**src/rtl/sram_arbiter.sv**
```systemverilog
// Two-requester arbiter for an asynchronous SRAM.
// Each transaction runs through SETUP, ACCESS (strobe held ACCESS_CYCLES cycles) and DONE.
// All outputs are registered.
// Optional macro SRAM_ARB_FIXED_PRIO_EN: requester 0 always wins a tie.
// Without it, ties alternate between the requesters (round-robin).
module sram_arbiter #(
  parameter int ADDR_W        = 11,
  parameter int DATA_W        = 8,
  parameter int ACCESS_CYCLES = 2
) (
  input  logic              clk,
  input  logic              reset,
  input  logic              req0,
  input  logic              we0,
  input  logic [ADDR_W-1:0] addr0,
  input  logic [DATA_W-1:0] wdata0,
  output logic              ack0,
  output logic [DATA_W-1:0] rdata0,
  input  logic              req1,
  input  logic              we1,
  input  logic [ADDR_W-1:0] addr1,
  input  logic [DATA_W-1:0] wdata1,
  output logic              ack1,
  output logic [DATA_W-1:0] rdata1,
  output logic [ADDR_W-1:0] mem_addr,
  output logic [DATA_W-1:0] mem_wdata,
  output logic              mem_drive,
  input  logic [DATA_W-1:0] mem_rdata,
  output logic              mem_we_n,
  output logic              mem_oe_n,
  output logic              busy
);

  typedef enum logic [1:0] {IDLE, SETUP, ACCESS, DONE} state_t;

  state_t      state_reg;
  logic [3:0]  cnt_reg;     // remaining ACCESS cycles after the current one
  logic        gnt_reg;     // requester owning the transaction in flight
  logic        we_reg;      // access type latched at grant time
`ifndef SRAM_ARB_FIXED_PRIO_EN
  logic        last_grant_reg;
`endif

  logic              pick1;
  logic              sel_we;
  logic [ADDR_W-1:0] sel_addr;
  logic [DATA_W-1:0] sel_wdata;

  // Choose the winner among the current requests and mux its request fields
  always_comb begin
    pick1 = 1'b0;
    if (req0 && req1) begin
`ifdef SRAM_ARB_FIXED_PRIO_EN
      pick1 = 1'b0;
`else
      pick1 = ~last_grant_reg;
`endif
    end else begin
      pick1 = req1;
    end
    sel_we    = pick1 ? we1    : we0;
    sel_addr  = pick1 ? addr1  : addr0;
    sel_wdata = pick1 ? wdata1 : wdata0;
  end

  // Transaction FSM; every output is driven from this register block
  always_ff @(posedge clk) begin
    if (reset) begin
      state_reg <= IDLE;
      cnt_reg   <= '0;
      gnt_reg   <= 1'b0;
      we_reg    <= 1'b0;
      mem_we_n  <= 1'b1;
      mem_oe_n  <= 1'b1;
      mem_drive <= 1'b0;
      mem_addr  <= '0;
      mem_wdata <= '0;
      ack0      <= 1'b0;
      ack1      <= 1'b0;
      rdata0    <= '0;
      rdata1    <= '0;
      busy      <= 1'b0;
`ifndef SRAM_ARB_FIXED_PRIO_EN
      last_grant_reg <= 1'b1;
`endif
    end else begin
      ack0 <= 1'b0;
      ack1 <= 1'b0;
      case (state_reg)
        IDLE: begin
          if (req0 || req1) begin
            // Request fields are frozen here; later input changes are ignored
            gnt_reg   <= pick1;
            we_reg    <= sel_we;
            mem_addr  <= sel_addr;
            mem_wdata <= sel_wdata;
            mem_drive <= sel_we;
            busy      <= 1'b1;
`ifndef SRAM_ARB_FIXED_PRIO_EN
            last_grant_reg <= pick1;
`endif
            state_reg <= SETUP;
          end
        end
        SETUP: begin
          cnt_reg <= 4'(ACCESS_CYCLES - 1);
          if (we_reg) mem_we_n <= 1'b0;
          else        mem_oe_n <= 1'b0;
          state_reg <= ACCESS;
        end
        ACCESS: begin
          if (cnt_reg == 4'd0) begin
            mem_we_n <= 1'b1;
            mem_oe_n <= 1'b1;
            // Read data is captured on the edge that ends the strobe
            if (!we_reg) begin
              if (gnt_reg) rdata1 <= mem_rdata;
              else         rdata0 <= mem_rdata;
            end
            if (gnt_reg) ack1 <= 1'b1;
            else         ack0 <= 1'b1;
            state_reg <= DONE;
          end else begin
            cnt_reg <= cnt_reg - 4'd1;
          end
        end
        DONE: begin
          busy      <= 1'b0;
          mem_drive <= 1'b0;
          state_reg <= IDLE;
        end
        default: state_reg <= IDLE;
      endcase
    end
  end

endmodule

```
**config.mk**
```make
export PLATFORM = asap7
export DESIGN_NAME = sram_arbiter
export DESIGN_NICKNAME = d
export VERILOG_FILES = /design/src/rtl/sram_arbiter.sv
export SDC_FILE = /design/constraint.sdc
export NUM_CORES = 1
export LEC_CHECK = 0
export BUFFER_PORTS_ARGS = -buffer_cell BUFx3_ASAP7_75t_R
export CAP_MARGIN = 20
export CORE_AREA = 1 1 11.2 9.4
export CORNER = WC
export DETAILED_ROUTE_END_ITERATION = 10
export DIE_AREA = 0 0 12.2 10.4
export PLACE_DENSITY = 0.77
export SLEW_MARGIN = 20
export SYNTH_ARGS = -nofsm -noshare
export SYNTH_HDL_FRONTEND = slang
export SYNTH_SLANG_ARGS = --single-unit
```
**constraint.sdc**
```tcl
# times in ps, capacitances in fF
create_clock -name clk -period 370 [get_ports clk]
set_clock_uncertainty 10 [all_clocks]
set_input_delay 18.5 -clock clk [delete_from_list [all_inputs] [get_ports clk]]
set_output_delay 18.5 -clock clk [all_outputs]
set_load 0.5 [all_outputs]
```
# [Word level (Yosys, flattened, before mapping)]
# Index checks and enable logic that the tools add are counted.
[op_classes] add_sub_neg=1 n_eq_ne=8 n_mux=20 bitwise_logic=5 reduce_logical=15
[ops] operator="$mux 11" n=1
[ops] operator="$ne 2x2->1 const B" n=5
[ops] operator="$mux 1" n=9
[ops] operator="$mux 8" n=1
[ops] operator="$pmux 1 s2" n=4
[ops] operator="$pmux 2 s4" n=1
[ops] operator="$pmux 4 s2" n=1
[ops] operator="$reduce_and 2->1" n=4
[ops] operator="$reduce_and 4->1" n=2
[ops] operator="$reduce_and 3->1" n=2
[ops] operator="$not 1->1" n=5
[ops] operator="$eq 2x2->1 const B" n=2
[ops] operator="$logic_not 4->1" n=1
[ops] operator="$mux 2" n=2
[ops] operator="$mux 4" n=1
[ops] operator="$reduce_bool 2->1" n=2
[ops] operator="$sub 4x1->4 const B" n=1
[ops] operator="$reduce_or 3->1" n=1
[ops] operator="$eq 2x1->1 const B" n=1
[ops] operator="$logic_not 2->1" n=1
[ops] operator="$logic_and 1x1->1" n=1
[ops] operator="$logic_or 1x1->1" n=1
[word_totals] ff_bits=50 in_bits=52

# [Logic depth before layout (Yosys ltp)]
# Gate-level depths: netlist of the first run.
[logic_depth] depth_word=5 depth_mapped=7 mapped_depth_nobuf=4

# [Worst setup path after synthesis of the first run]
# No wires, ideal clock.
[synth_timing] kind="reg2reg" startpoint="reg cnt_reg[2]" endpoint="reg rdata0[0]" t_arrival_ps=338.2 required_time_ps=333.1 slack_ps=-5.1 path_stages_with_launch=6 period_less_slack_ps=375.1 path_cell_list="DFFHQNx1 > AND4x2 > AND4x2 > OR2x2 > OA211x2 > BUFx6f"
[synth_via] elab_chain_cells=2
[synth_rtl] element="from (decl)" line="37" rtl="logic [3:0] cnt_reg;"
[synth_rtl] element="from (signal assigned)" line="106" rtl="cnt_reg <= 4'(ACCESS_CYCLES - 1);"
[synth_rtl] element="from (signal assigned)" line="124" rtl="cnt_reg <= cnt_reg - 4'd1;"
[synth_rtl] element="$logic_not 4->1" line="112" rtl="if (cnt_reg == 4'd0) begin"
[synth_rtl] element="$reduce_and 4->1 (no source line)"
[synth_rtl] element="to (signal assigned)" line="118" rtl="else rdata0 <= mem_rdata;"
[synth_rtl] element="to (decl)" line="18" rtl="output logic [DATA_W-1:0] rdata0,"
# No other way between the ends.
# A chain may end at the register's enable or synchronous reset.

# [Worst setup path after layout of the first run]
[layout_timing] startpoint="reg cnt_reg[1]" endpoint="reg rdata0[1]"
# The elaborated chain is that of the path after synthesis.

==> results of run 1 <==
logic make-up after synthesis:
family	count (synthesis)
AOI/OAI and AO/OA	74
buffers and inverters	104
DFF	50
and+or+nand+nor	67
power by group through the flow:
stage | combinational, W | sequential (W) | clock [W]
floorplan | 0.0000889 | 0.000158 | 0
global placement | 0.0000975 | 0.000158 | 0
detailed placement | 0.0000981 | 0.000158 | 0
CTS | 0.000105 | 0.000153 | 0.0000997
global route | 0.000110 | 0.000154 | 0.000103
finish | 0.000104 | 0.000153 | 0.0000989
cell type report:
type                    instances  area [µm²]  area share
clock inverters                 1       0.321     0.00670
clock buffers                   7        1.24      0.0259
repair buffers                150        12.4       0.258
well taps                      60        1.75      0.0365
inverters                      52        2.29      0.0478
multi-input cells             141        15.4       0.321
flip-flops and latches         50        14.6       0.304
routing by layer:
layer	wire [µm]	vias up	global-route usage	share of wire
M7	0	-	0	0
M6	0	0	0	0
M5	31	2	0.0214	0.040
M4	101	42	0.0439	0.13
M3	344	183	0.142	0.45
M2	290	1450	0.159	0.38
M1	-	1166	-	-
worst paths after layout:
kind	end	slack, ps
max	rdata0[1]	21
min reg2reg	ack0	98
min	cnt_reg[0]	4
max reg2reg	rdata0[1]	21
placed cells by master (no fill, tap or decap):
cell type     instances
BUFx3                93
BUFx2                61
INVx1                51
DFFHQNx1             50
OA211x2              37
AND2x2               26
AO221x1              20
NAND2x1              11
OR2x2                 9
OA21x2                7
AND3x1                7
AO21x1                6
AND4x2                3
OR3x1                 3
AND4x1                2
NAND3x1               2
AOI21x1               2
BUFx24                2
INVx2                 1
AND2x4                1
OAI21x1               1
NOR2x1                1
NAND3x2               1
AO22x1                1
OR4x1                 1
CKINVDCx5p33          1
BUFx6f                1
metrics by stage:
step                      power [W]  setup slack, ps  cell area (µm²)  TNS [ps]
after floorplan            0.000247            -3.76             38.3     -30.1
after global placement     0.000255             40.0             43.2         0
after detailed placement   0.000256             33.1             43.2         0
after CTS                  0.000357             20.4             47.9         0
after global routing       0.000367             9.61             47.9         0
final                      0.000356             20.9             47.9         0
worst register-to-register path: stages (launching register included):
cell and delay [ps]:
DFFHQNx1 101, AND4x2 68, AND4x2 74, OR2x2 39
OA211x2 37
==> results.sh, run 1 <==
export IMPL_outcome="finished clean"
export IMPL_cts_num_sinks=50
export IMPL_hp_class="in2reg"
export IMPL_drtIter0Drc=83
export IMPL_cts_setup_buffers=0
export IMPL_cts_root_buf="BUFx2"
export IMPL_grt_use_total=0.0748
export IMPL_layout_min_cycle_time_ps=349
export IMPL_rsz0062_at_grt="no"
export IMPL_crit_cells=4
export IMPL_clkTransAtPathRegs_ps=75
export IMPL_ys_async_sr_fraction=0
export IMPL_instances_no_fill=461
export IMPL_finalSetupViolCount=0
export IMPL_gr_total_overflow=0
export IMPL_via_per_inst=6.17
export IMPL_relSlewSlack=0.410
export IMPL_p_int_w=0.000266
export IMPL_yosysMostFrequentCell="INVx1"
export IMPL_drtPass1Iterations=4
export IMPL_cts_htree_levels=2
export IMPL_dp_hpwl_um=551
export IMPL_grt_pass1_wl_um=1270
export IMPL_worst_path_max_delay_cell="DFFHQNx1"
export IMPL_ctsResizeCount=0
export IMPL_cts_hold_fix_buffers=43
export IMPL_synth_seq_area_share=0.381
export IMPL_synthDistinctLibCells=23
export IMPL_synth_comb_area_leader="compound AO/OA/AOI/OAI gates"
export IMPL_timing_rr_start="cnt_reg[1]"
export IMPL_drv_cap=0
export IMPL_synth_xor_area_frac=0
export IMPL_clkPwrFrac=0.278
export IMPL_placed_cells=410
export IMPL_r2r_cells=4
export IMPL_synth_area_per_cell_um2=0.130
export IMPL_cp_num_buf_inv=0
export IMPL_area_growth_pct=25.2
export IMPL_syn_inst=295
export IMPL_cp_startpoint="cnt_reg[1]"
export IMPL_netlist_top_cells_area="DFFHQNx1 38%, BUFx6f 12%, OA211x2 11%"
export IMPL_fp_row_count=30
export IMPL_finalHoldViolCount=0
export IMPL_timing_hold_ws_ps=3.94
export IMPL_nFillCells=416
export IMPL_grt_pass1_vias=2753
export IMPL_vias=2843
export IMPL_gp_congestion=0.561
export IMPL_die_area_um2=127
export IMPL_synthAdderAreaFrac=0
export IMPL_power_switching_w=0.0000895
export IMPL_clk_path_buf_depth=2
export IMPL_maxSlewViolCount=0
export IMPL_swShare=0.252
export IMPL_drcViolationCount=0
export IMPL_num_nets_final=452
export IMPL_max_stage_delay_ps=101
export IMPL_pin_count=93
export IMPL_synth_common_cells="52 x INVx1, 50 x DFFHQNx1, 37 x OA211x2, 31 x BUFx6f, 26 x AND2x2"
export IMPL_power_share_combinational=0.293
export IMPL_core_um2=82.2
export IMPL_antenna_cells=0
export IMPL_cts_tree="done"
export IMPL_grt_max_degree=46
export IMPL_fmax_mhz=2860
export IMPL_io_buffers=92
export IMPL_hold_depth=5
export IMPL_cp_cell_sequence="AND4x2 > AND4x2 > OR2x2 > OA211x2"
export IMPL_yosysWarnings=1
export IMPL_totalWireLength_um=767
export IMPL_min_delay_start="reset"
export IMPL_ir_drop_v=0.00332
export IMPL_worstSetupStartpointType="register"
export IMPL_path_max_fanout=8
export IMPL_synth_seq_cells=50
export IMPL_worstSetupPathType="reg2reg"
export IMPL_postRouteAntennaNets=0
export IMPL_fin_crit_sh=0.944
export IMPL_tightestPinTransition_ps=189
export IMPL_cp_common_cell="AND4x2"
export IMPL_die_h_um=10.4
export IMPL_routedWlPerCell_um=1.66
export IMPL_endpoint_kind="register"
export IMPL_syn_nets=347
export IMPL_post_route_util=0.582
export IMPL_p_leak_nw=653
export IMPL_cts_buffers=5
export IMPL_top_register="mem_addr"
export IMPL_synth_top_area_frac=0.381
export IMPL_ys_flop_type="DFFHQNx1"
export IMPL_synth_simple_area_share=0.167
export IMPL_netlist_area_um2=38.3
export IMPL_largest_reg_flops=11
export IMPL_drive_above_1_share=0.606
export IMPL_cp_required_ps=427
export IMPL_cp_top_family="simple AND/OR/NAND/NOR gates"
export IMPL_initial_core_util=0.465
export IMPL_dieWidth_um=12.2
export IMPL_synth_compound_area_share=0.234
export IMPL_cp_arrival_ps=406
export IMPL_clock_latency_ps=86
export IMPL_p_per_area_nw_per_um2=7430
export IMPL_pwr_share_seq=0.429
export IMPL_yosys_area_top_type="DFFHQNx1"
Note: power is estimated with default switching activity, not from simulation.
==> run 2: changes to the inputs <==
--- a/config.mk
+++ b/config.mk
@@ -11,7 +11,7 @@
 export CORNER = WC
 export DETAILED_ROUTE_END_ITERATION = 10
 export DIE_AREA = 0 0 12.2 10.4
-export PLACE_DENSITY = 0.77
+export PLACE_DENSITY = 0.84
 export SLEW_MARGIN = 20
 export SYNTH_ARGS = -nofsm -noshare
 export SYNTH_HDL_FRONTEND = slang
==> run 2 against run 1 <==
Effect of this change:
- final area is 0.76% lower
- via count is 1.8% higher
- non-clock buffer count is 1 higher
- sequential power hardly changed
- global-route usage is 0.074 points higher
- combinational power hardly changed
- wire length is 1.2% higher
- largest power group unchanged
- fmax is 0.60% lower
- clock power is 15% lower
- utilization is 0.44 points lower
==> results.sh, run 2 (synthesized netlist as in run 1, its figures left out) <==
export IMPL_vias=2893
export IMPL_min_to="gnt_reg"
export IMPL_drtPass1Iterations=4
export IMPL_route_m3_wl_um=353
export IMPL_pin_count=93
export IMPL_path_max_fanout=5
export IMPL_area_growth_pct=24.2
export IMPL_setup_ws_ps=18.8
export IMPL_gp_congestion=0.564
export IMPL_cp_top_family="flip-flops"
export IMPL_worstSetupPathType="reg2reg"
export IMPL_routedWlPerCell_um=1.68
export IMPL_r2r_cells=6
export IMPL_dieWidth_um=12.2
export IMPL_worstSetupStartpointType="register"
export IMPL_top_register="mem_addr"
export IMPL_m4RoutedLength_um=118
export IMPL_initial_core_util=0.465
export IMPL_cts_num_sinks=50
export IMPL_postRouteAntennaNets=0
export IMPL_tightestPinTransition_ps=196
export IMPL_antenna_cells=0
export IMPL_drv_cap=0
export IMPL_endpoint_kind="register"
export IMPL_cp_startpoint="state_reg[0]"
export IMPL_timing_rr_start="state_reg[0]"
export IMPL_cts_root_buf="BUFx2"
export IMPL_grt_pass1_vias=2742
export IMPL_grt_pass1_wl_um=1280
export IMPL_drcViolationCount=0
export IMPL_pre_cts_ws_ps=33.7
export IMPL_finalHoldViolCount=0
export IMPL_cp_cell_sequence="BUFx2 > INVx1 > AND2x2 > OR3x1 > AOI21x1 > BUFx2"
export IMPL_die_h_um=10.4
export IMPL_cp_arrival_ps=406
export IMPL_min_delay_start="req1"
export IMPL_die_area_um2=127
export IMPL_drive_above_1_share=0.607
export IMPL_max_stage_delay_ps=113
export IMPL_cp_num_buf_inv=3
export IMPL_dp_hpwl_um=568
export IMPL_finalSetupViolCount=0
export IMPL_worst_path_max_delay_cell="DFFHQNx1"
export IMPL_hold_depth=4
export IMPL_r2r_setup_slack_ps=19
export IMPL_fmax_mhz=2850
export IMPL_final_cell_mix="93 x BUFx3, 62 x BUFx2, 51 x INVx1"
export IMPL_m2Wirelength_um=281
export IMPL_cts_buffers=5
export IMPL_core_um2=82.2
export IMPL_p_leak_nw=648
export IMPL_r2r_end="cnt_reg[2]"
export IMPL_totalWireLength_um=776
export IMPL_p_per_area_nw_per_um2=7190
export IMPL_relSlewSlack=0.388
export IMPL_largest_reg_flops=11
export IMPL_fin_crit_sh=0.949
export IMPL_num_nets_final=453
export IMPL_io_buffers=92
export IMPL_grt_use_total=0.0756
export IMPL_layout_min_cycle_time_ps=351
export IMPL_gr_total_overflow=0
export IMPL_ir_drop_v=0.00338
export IMPL_cp_common_cell="BUFx2"
export IMPL_maxSlewViolCount=0
export IMPL_cts_tree="done"
export IMPL_outcome="finished clean"
export IMPL_hp_class="in2reg"
export IMPL_clock_latency_ps=83
export IMPL_clk_path_buf_depth=2
export IMPL_clkTransAtPathRegs_ps=70
export IMPL_drtIter0Drc=87
export IMPL_via_per_inst=6.26
export IMPL_cts_htree_levels=2
export IMPL_cp_required_ps=425
export IMPL_rsz0062_at_grt="no"
export IMPL_fp_row_count=30
export IMPL_layout_commonest_cell="BUFx3"
export IMPL_grt_max_degree=46
export IMPL_fin_setup_tns_ps=0
-- run 2: cell types whose count changed in the layout (fill, tap and decap cells not counted) --
cell	change
BUFx2	+1
CKINVDCx5p33	-1
BUFx10	+1
BUFx24	-1
BUFx4f	+1
-- run 2: repair_timing --
item / 4_1_cts / 5_1_grt
setup buffers: 0 / 0
setup endpoints to repair: 0 / 0
hold buffers: 42 / 1
endpoints found under the hold margin: 41 / 1
resized for setup: 0 / 0
-- run 2: worst max path at each step --
stage	endpoint	slack, ps	cells past startpoint
global placement	rdata0[6]	40	4
global route	cnt_reg[2]	9	6
CTS	rdata0[7]	21	4
finish	cnt_reg[2]	19	6
detailed placement	rdata0[7]	34	4
floorplan	rdata0[0]	-4	5
-- run 2: where the power goes --
group | internal, W | total [W] | switching, W | leakage (nW)
logic | 0.0000629 | 0.000105 | 0.0000413 | 491
clock network | 0.0000449 | 0.0000843 | 0.0000394 | 20.7
registers | 0.000147 | 0.000153 | 0.00000520 | 137
total | 0.000255 | 0.000342 | 0.0000859 | 648
-- run 2: tightest hold or removal path, stage by stage --
cell and delay [ps]:
BUFx2 24, BUFx3 32, AND3x1 24, OA21x2 34
-- run 2: metal layers --
metal / vias to the layer above / share of wire / GRT usage
M7: - / 0 / 0
M6: 0 / 0 / 0
M5: 0 / 0.030 / 0.0159
M4: 33 / 0.15 / 0.0479
M3: 225 / 0.45 / 0.146
M2: 1467 / 0.36 / 0.160
M1: 1168 / - / -
-- run 2: layout make-up --
class	instances	area (µm²)
Tap cell	60	1.75
Timing Repair Buffer	151	12.4
Sequential cell	50	14.6
Multi-Input combinational cell	141	15.4
Inverter	52	2.29
Clock buffer	8	1.12
Fill cell	410	34.7
-- run 2: per-stage QoR --
| step | utilization | cells | total power, W | hold slack (ps) | area [µm²] |
|---|---|---|---|---|---|
| after floorplan | - | 295 | 0.000247 | -0.178 | 38.3 |
| after global placement | 0.526 | 411 | 0.000255 | 36.5 | 43.3 |
| after detailed placement | 0.526 | 411 | 0.000256 | 37.6 | 43.3 |
| after CTS | 0.577 | 461 | 0.000343 | 1.52 | 47.5 |
| after global routing | 0.578 | 462 | 0.000352 | 0.0971 | 47.5 |
| final | 0.578 | 462 | 0.000342 | 5.77 | 47.5 |
==> run 3: changes to the inputs <==
--- a/config.mk
+++ b/config.mk
@@ -7,11 +7,13 @@
 export LEC_CHECK = 0
 export BUFFER_PORTS_ARGS = -buffer_cell BUFx3_ASAP7_75t_R
 export CAP_MARGIN = 20
-export CORE_AREA = 1 1 11.2 9.4
+export CELL_PAD_IN_SITES_DETAIL_PLACEMENT = 0
+export CELL_PAD_IN_SITES_GLOBAL_PLACEMENT = 1
+export CORE_AREA = 1 1 12.7 10.6
 export CORNER = WC
 export DETAILED_ROUTE_END_ITERATION = 10
-export DIE_AREA = 0 0 12.2 10.4
-export PLACE_DENSITY = 0.84
+export DIE_AREA = 0 0 13.7 11.6
+export PLACE_DENSITY = 0.83
 export SLEW_MARGIN = 20
 export SYNTH_ARGS = -nofsm -noshare
 export SYNTH_HDL_FRONTEND = slang
==> run 3 against run 2 <==
Effect of this change:
- via count shrank 5.3%
- final area shrank 1.7%
- non-clock buffer count decreased by 19
- flip-flop and latch count is the same
- sequential power is essentially flat
- die area is 25% higher
- final cell count shrank 1.9%
- sequential share of layout area rose by 0.54 points
- power down 0.15%
- clock power grew 3.7%
- utilization decreased by 15 points
- largest cell class unchanged
- largest power group unchanged
==> results.sh, run 3 (synthesized netlist as in run 1, its figures left out) <==
export IMPL_outcome="finished clean"
export IMPL_tightestPinTransition_ps=196
export IMPL_hp_class="in2reg"
export IMPL_drcViolationCount=0
export IMPL_drtIter0Drc=115
export IMPL_dieWidth_um=13.7
export IMPL_hold_depth=3
export IMPL_nFillCells=537
export IMPL_cp_arrival_ps=398
export IMPL_io_buffers=92
export IMPL_area_growth_pct=22.1
export IMPL_clkTransAtPathRegs_ps=46
export IMPL_p_leak_nw=632
export IMPL_layout_min_cycle_time_ps=343
export IMPL_ctsResizeCount=0
export IMPL_grt_pass1_wl_um=1220
export IMPL_die_h_um=11.6
export IMPL_fmax_mhz=2920
export IMPL_worstSetupPathType="reg2reg"
export IMPL_endpoint_kind="register"
export IMPL_placed_area_um2=43.5
export IMPL_final_cell_mix="92 x BUFx3, 51 x INVx1, 50 x DFFHQNx1"
export IMPL_rsz0062_at_grt="no"
export IMPL_gp_congestion=0.530
export IMPL_layout_commonest_cell="BUFx3"
export IMPL_relSlewSlack=0.387
export IMPL_swShare=0.262
export IMPL_p_per_area_nw_per_um2=7310
export IMPL_drive_above_1_share=0.587
export IMPL_cp_cell_sequence="AND4x2 > AND4x2 > OR2x2 > OA211x2"
export IMPL_die_area_um2=159
export IMPL_finalSetupViolCount=0
export IMPL_drtPass1Iterations=5
export IMPL_finish_instance_area_um2=46.7
export IMPL_power_share_combinational=0.297
export IMPL_fin_crit_sh=0.926
export IMPL_max_stage_delay_ps=95
export IMPL_top_register="mem_addr"
export IMPL_worst_path_max_delay_cell="DFFHQNx1"
export IMPL_placed_cells=420
export IMPL_drv_cap=0
export IMPL_grt_pass1_vias=2610
export IMPL_grt_max_degree=46
export IMPL_worstSetupStartpointType="register"
export IMPL_totalWireLength_um=765
export IMPL_r2r_cells=4
export IMPL_p_int_w=0.000251
export IMPL_pre_cts_ws_ps=33.2
export IMPL_cts_num_sinks=50
export IMPL_cts_root_buf="BUFx4"
export IMPL_routedWlPerCell_um=1.69
export IMPL_gr_total_overflow=0
export IMPL_cp_required_ps=425
export IMPL_clk_path_buf_depth=2
export IMPL_core_um2=110
export IMPL_via_per_inst=6.05
export IMPL_ir_drop_v=0.00240
export IMPL_maxSlewViolCount=0
export IMPL_cts_buffers=5
export IMPL_power_switching_w=0.0000893
export IMPL_fp_row_count=35
export IMPL_vias=2740
export IMPL_initial_core_util=0.347
export IMPL_cp_common_cell="AND4x2"
export IMPL_dp_hpwl_um=574
export IMPL_path_max_fanout=8
export IMPL_postRouteAntennaNets=0
export IMPL_cts_hold_fix_buffers=24
export IMPL_pwr_share_seq=0.447
export IMPL_pin_count=93
export IMPL_grt_use_total=0.0587
export IMPL_antenna_cells=0
export IMPL_finalHoldViolCount=0
export IMPL_post_route_util=0.424
export IMPL_setup_ws_ps=27.3
export IMPL_cts_setup_buffers=0
export IMPL_num_nets_final=434
export IMPL_cts_htree_levels=2
export IMPL_fin_setup_tns_ps=0
export IMPL_instances_no_fill=453
export IMPL_largest_reg_flops=11
export IMPL_clock_latency_ps=84
export IMPL_cts_tree="done"
export IMPL_clkPwrFrac=0.256
## run 3: changes by cell type in the layout (fill, tap and decap cells not counted), sizes merged
cell | before | now
CKINVDC | 0 | 1
INV | 52 | 53
BUF | 159 | 138
## run 3: layer usage
layer / global-route usage / vias to the layer above / wire length [µm]
M1: - / 1130 / -
M2: 0.135 / 1404 / 325
M3: 0.105 / 166 / 323
M4: 0.0352 / 40 / 88
M5: 0.0139 / 0 / 28
M6: 0 / 0 / 0
M7: 0 / - / 0
## run 3: layout make-up
class / instances / area, µm² / share of cell area
clock inverters: 2 / 0.423 / 0.00905
clock buffers: 6 / 0.948 / 0.0203
inverters: 52 / 2.29 / 0.0490
repair buffers: 132 / 11.1 / 0.237
multi-input cells: 141 / 15.4 / 0.329
flip-flops and latches: 50 / 14.6 / 0.312
well taps: 70 / 2.04 / 0.0437
## run 3: worst paths after layout
| kind | start | endpoint | slack [ps] |
|---|---|---|---|
| max | cnt_reg[0] | rdata0[1] | 27 |
| min | wdata0[2] | mem_wdata[2] | 5 |
| max reg2reg | cnt_reg[0] | rdata0[1] | 27 |
| min reg2reg | gnt_reg | ack0 | 96 |
## run 3: power groups by stage
| stage | clock network, W | logic, W | registers, W |
|---|---|---|---|
| finish | 0.0000874 | 0.000101 | 0.000153 |
| global placement | 0 | 0.0000981 | 0.000158 |
| global route | 0.0000934 | 0.000107 | 0.000153 |
| floorplan | 0 | 0.0000889 | 0.000158 |
| CTS | 0.0000892 | 0.000102 | 0.000153 |
| detailed placement | 0 | 0.0000984 | 0.000158 |
## run 3: worst max-delay path: cells and delay by family, from the launching register on
| family | cells | cell delay (ps) |
|---|---|---|
| flip-flops | 1 | 95 |
| AO/OA/AOI/OAI | 1 | 37 |
| AND/OR/NAND/NOR | 3 | 180 |
## run 3: per-stage QoR
step | power [W] | hold WS [ps]
after floorplan | 0.000247 | -0.178
after global placement | 0.000256 | 37.4
after detailed placement | 0.000256 | 37.5
after CTS | 0.000344 | 2.41
after global routing | 0.000354 | 0.996
final | 0.000341 | 4.76
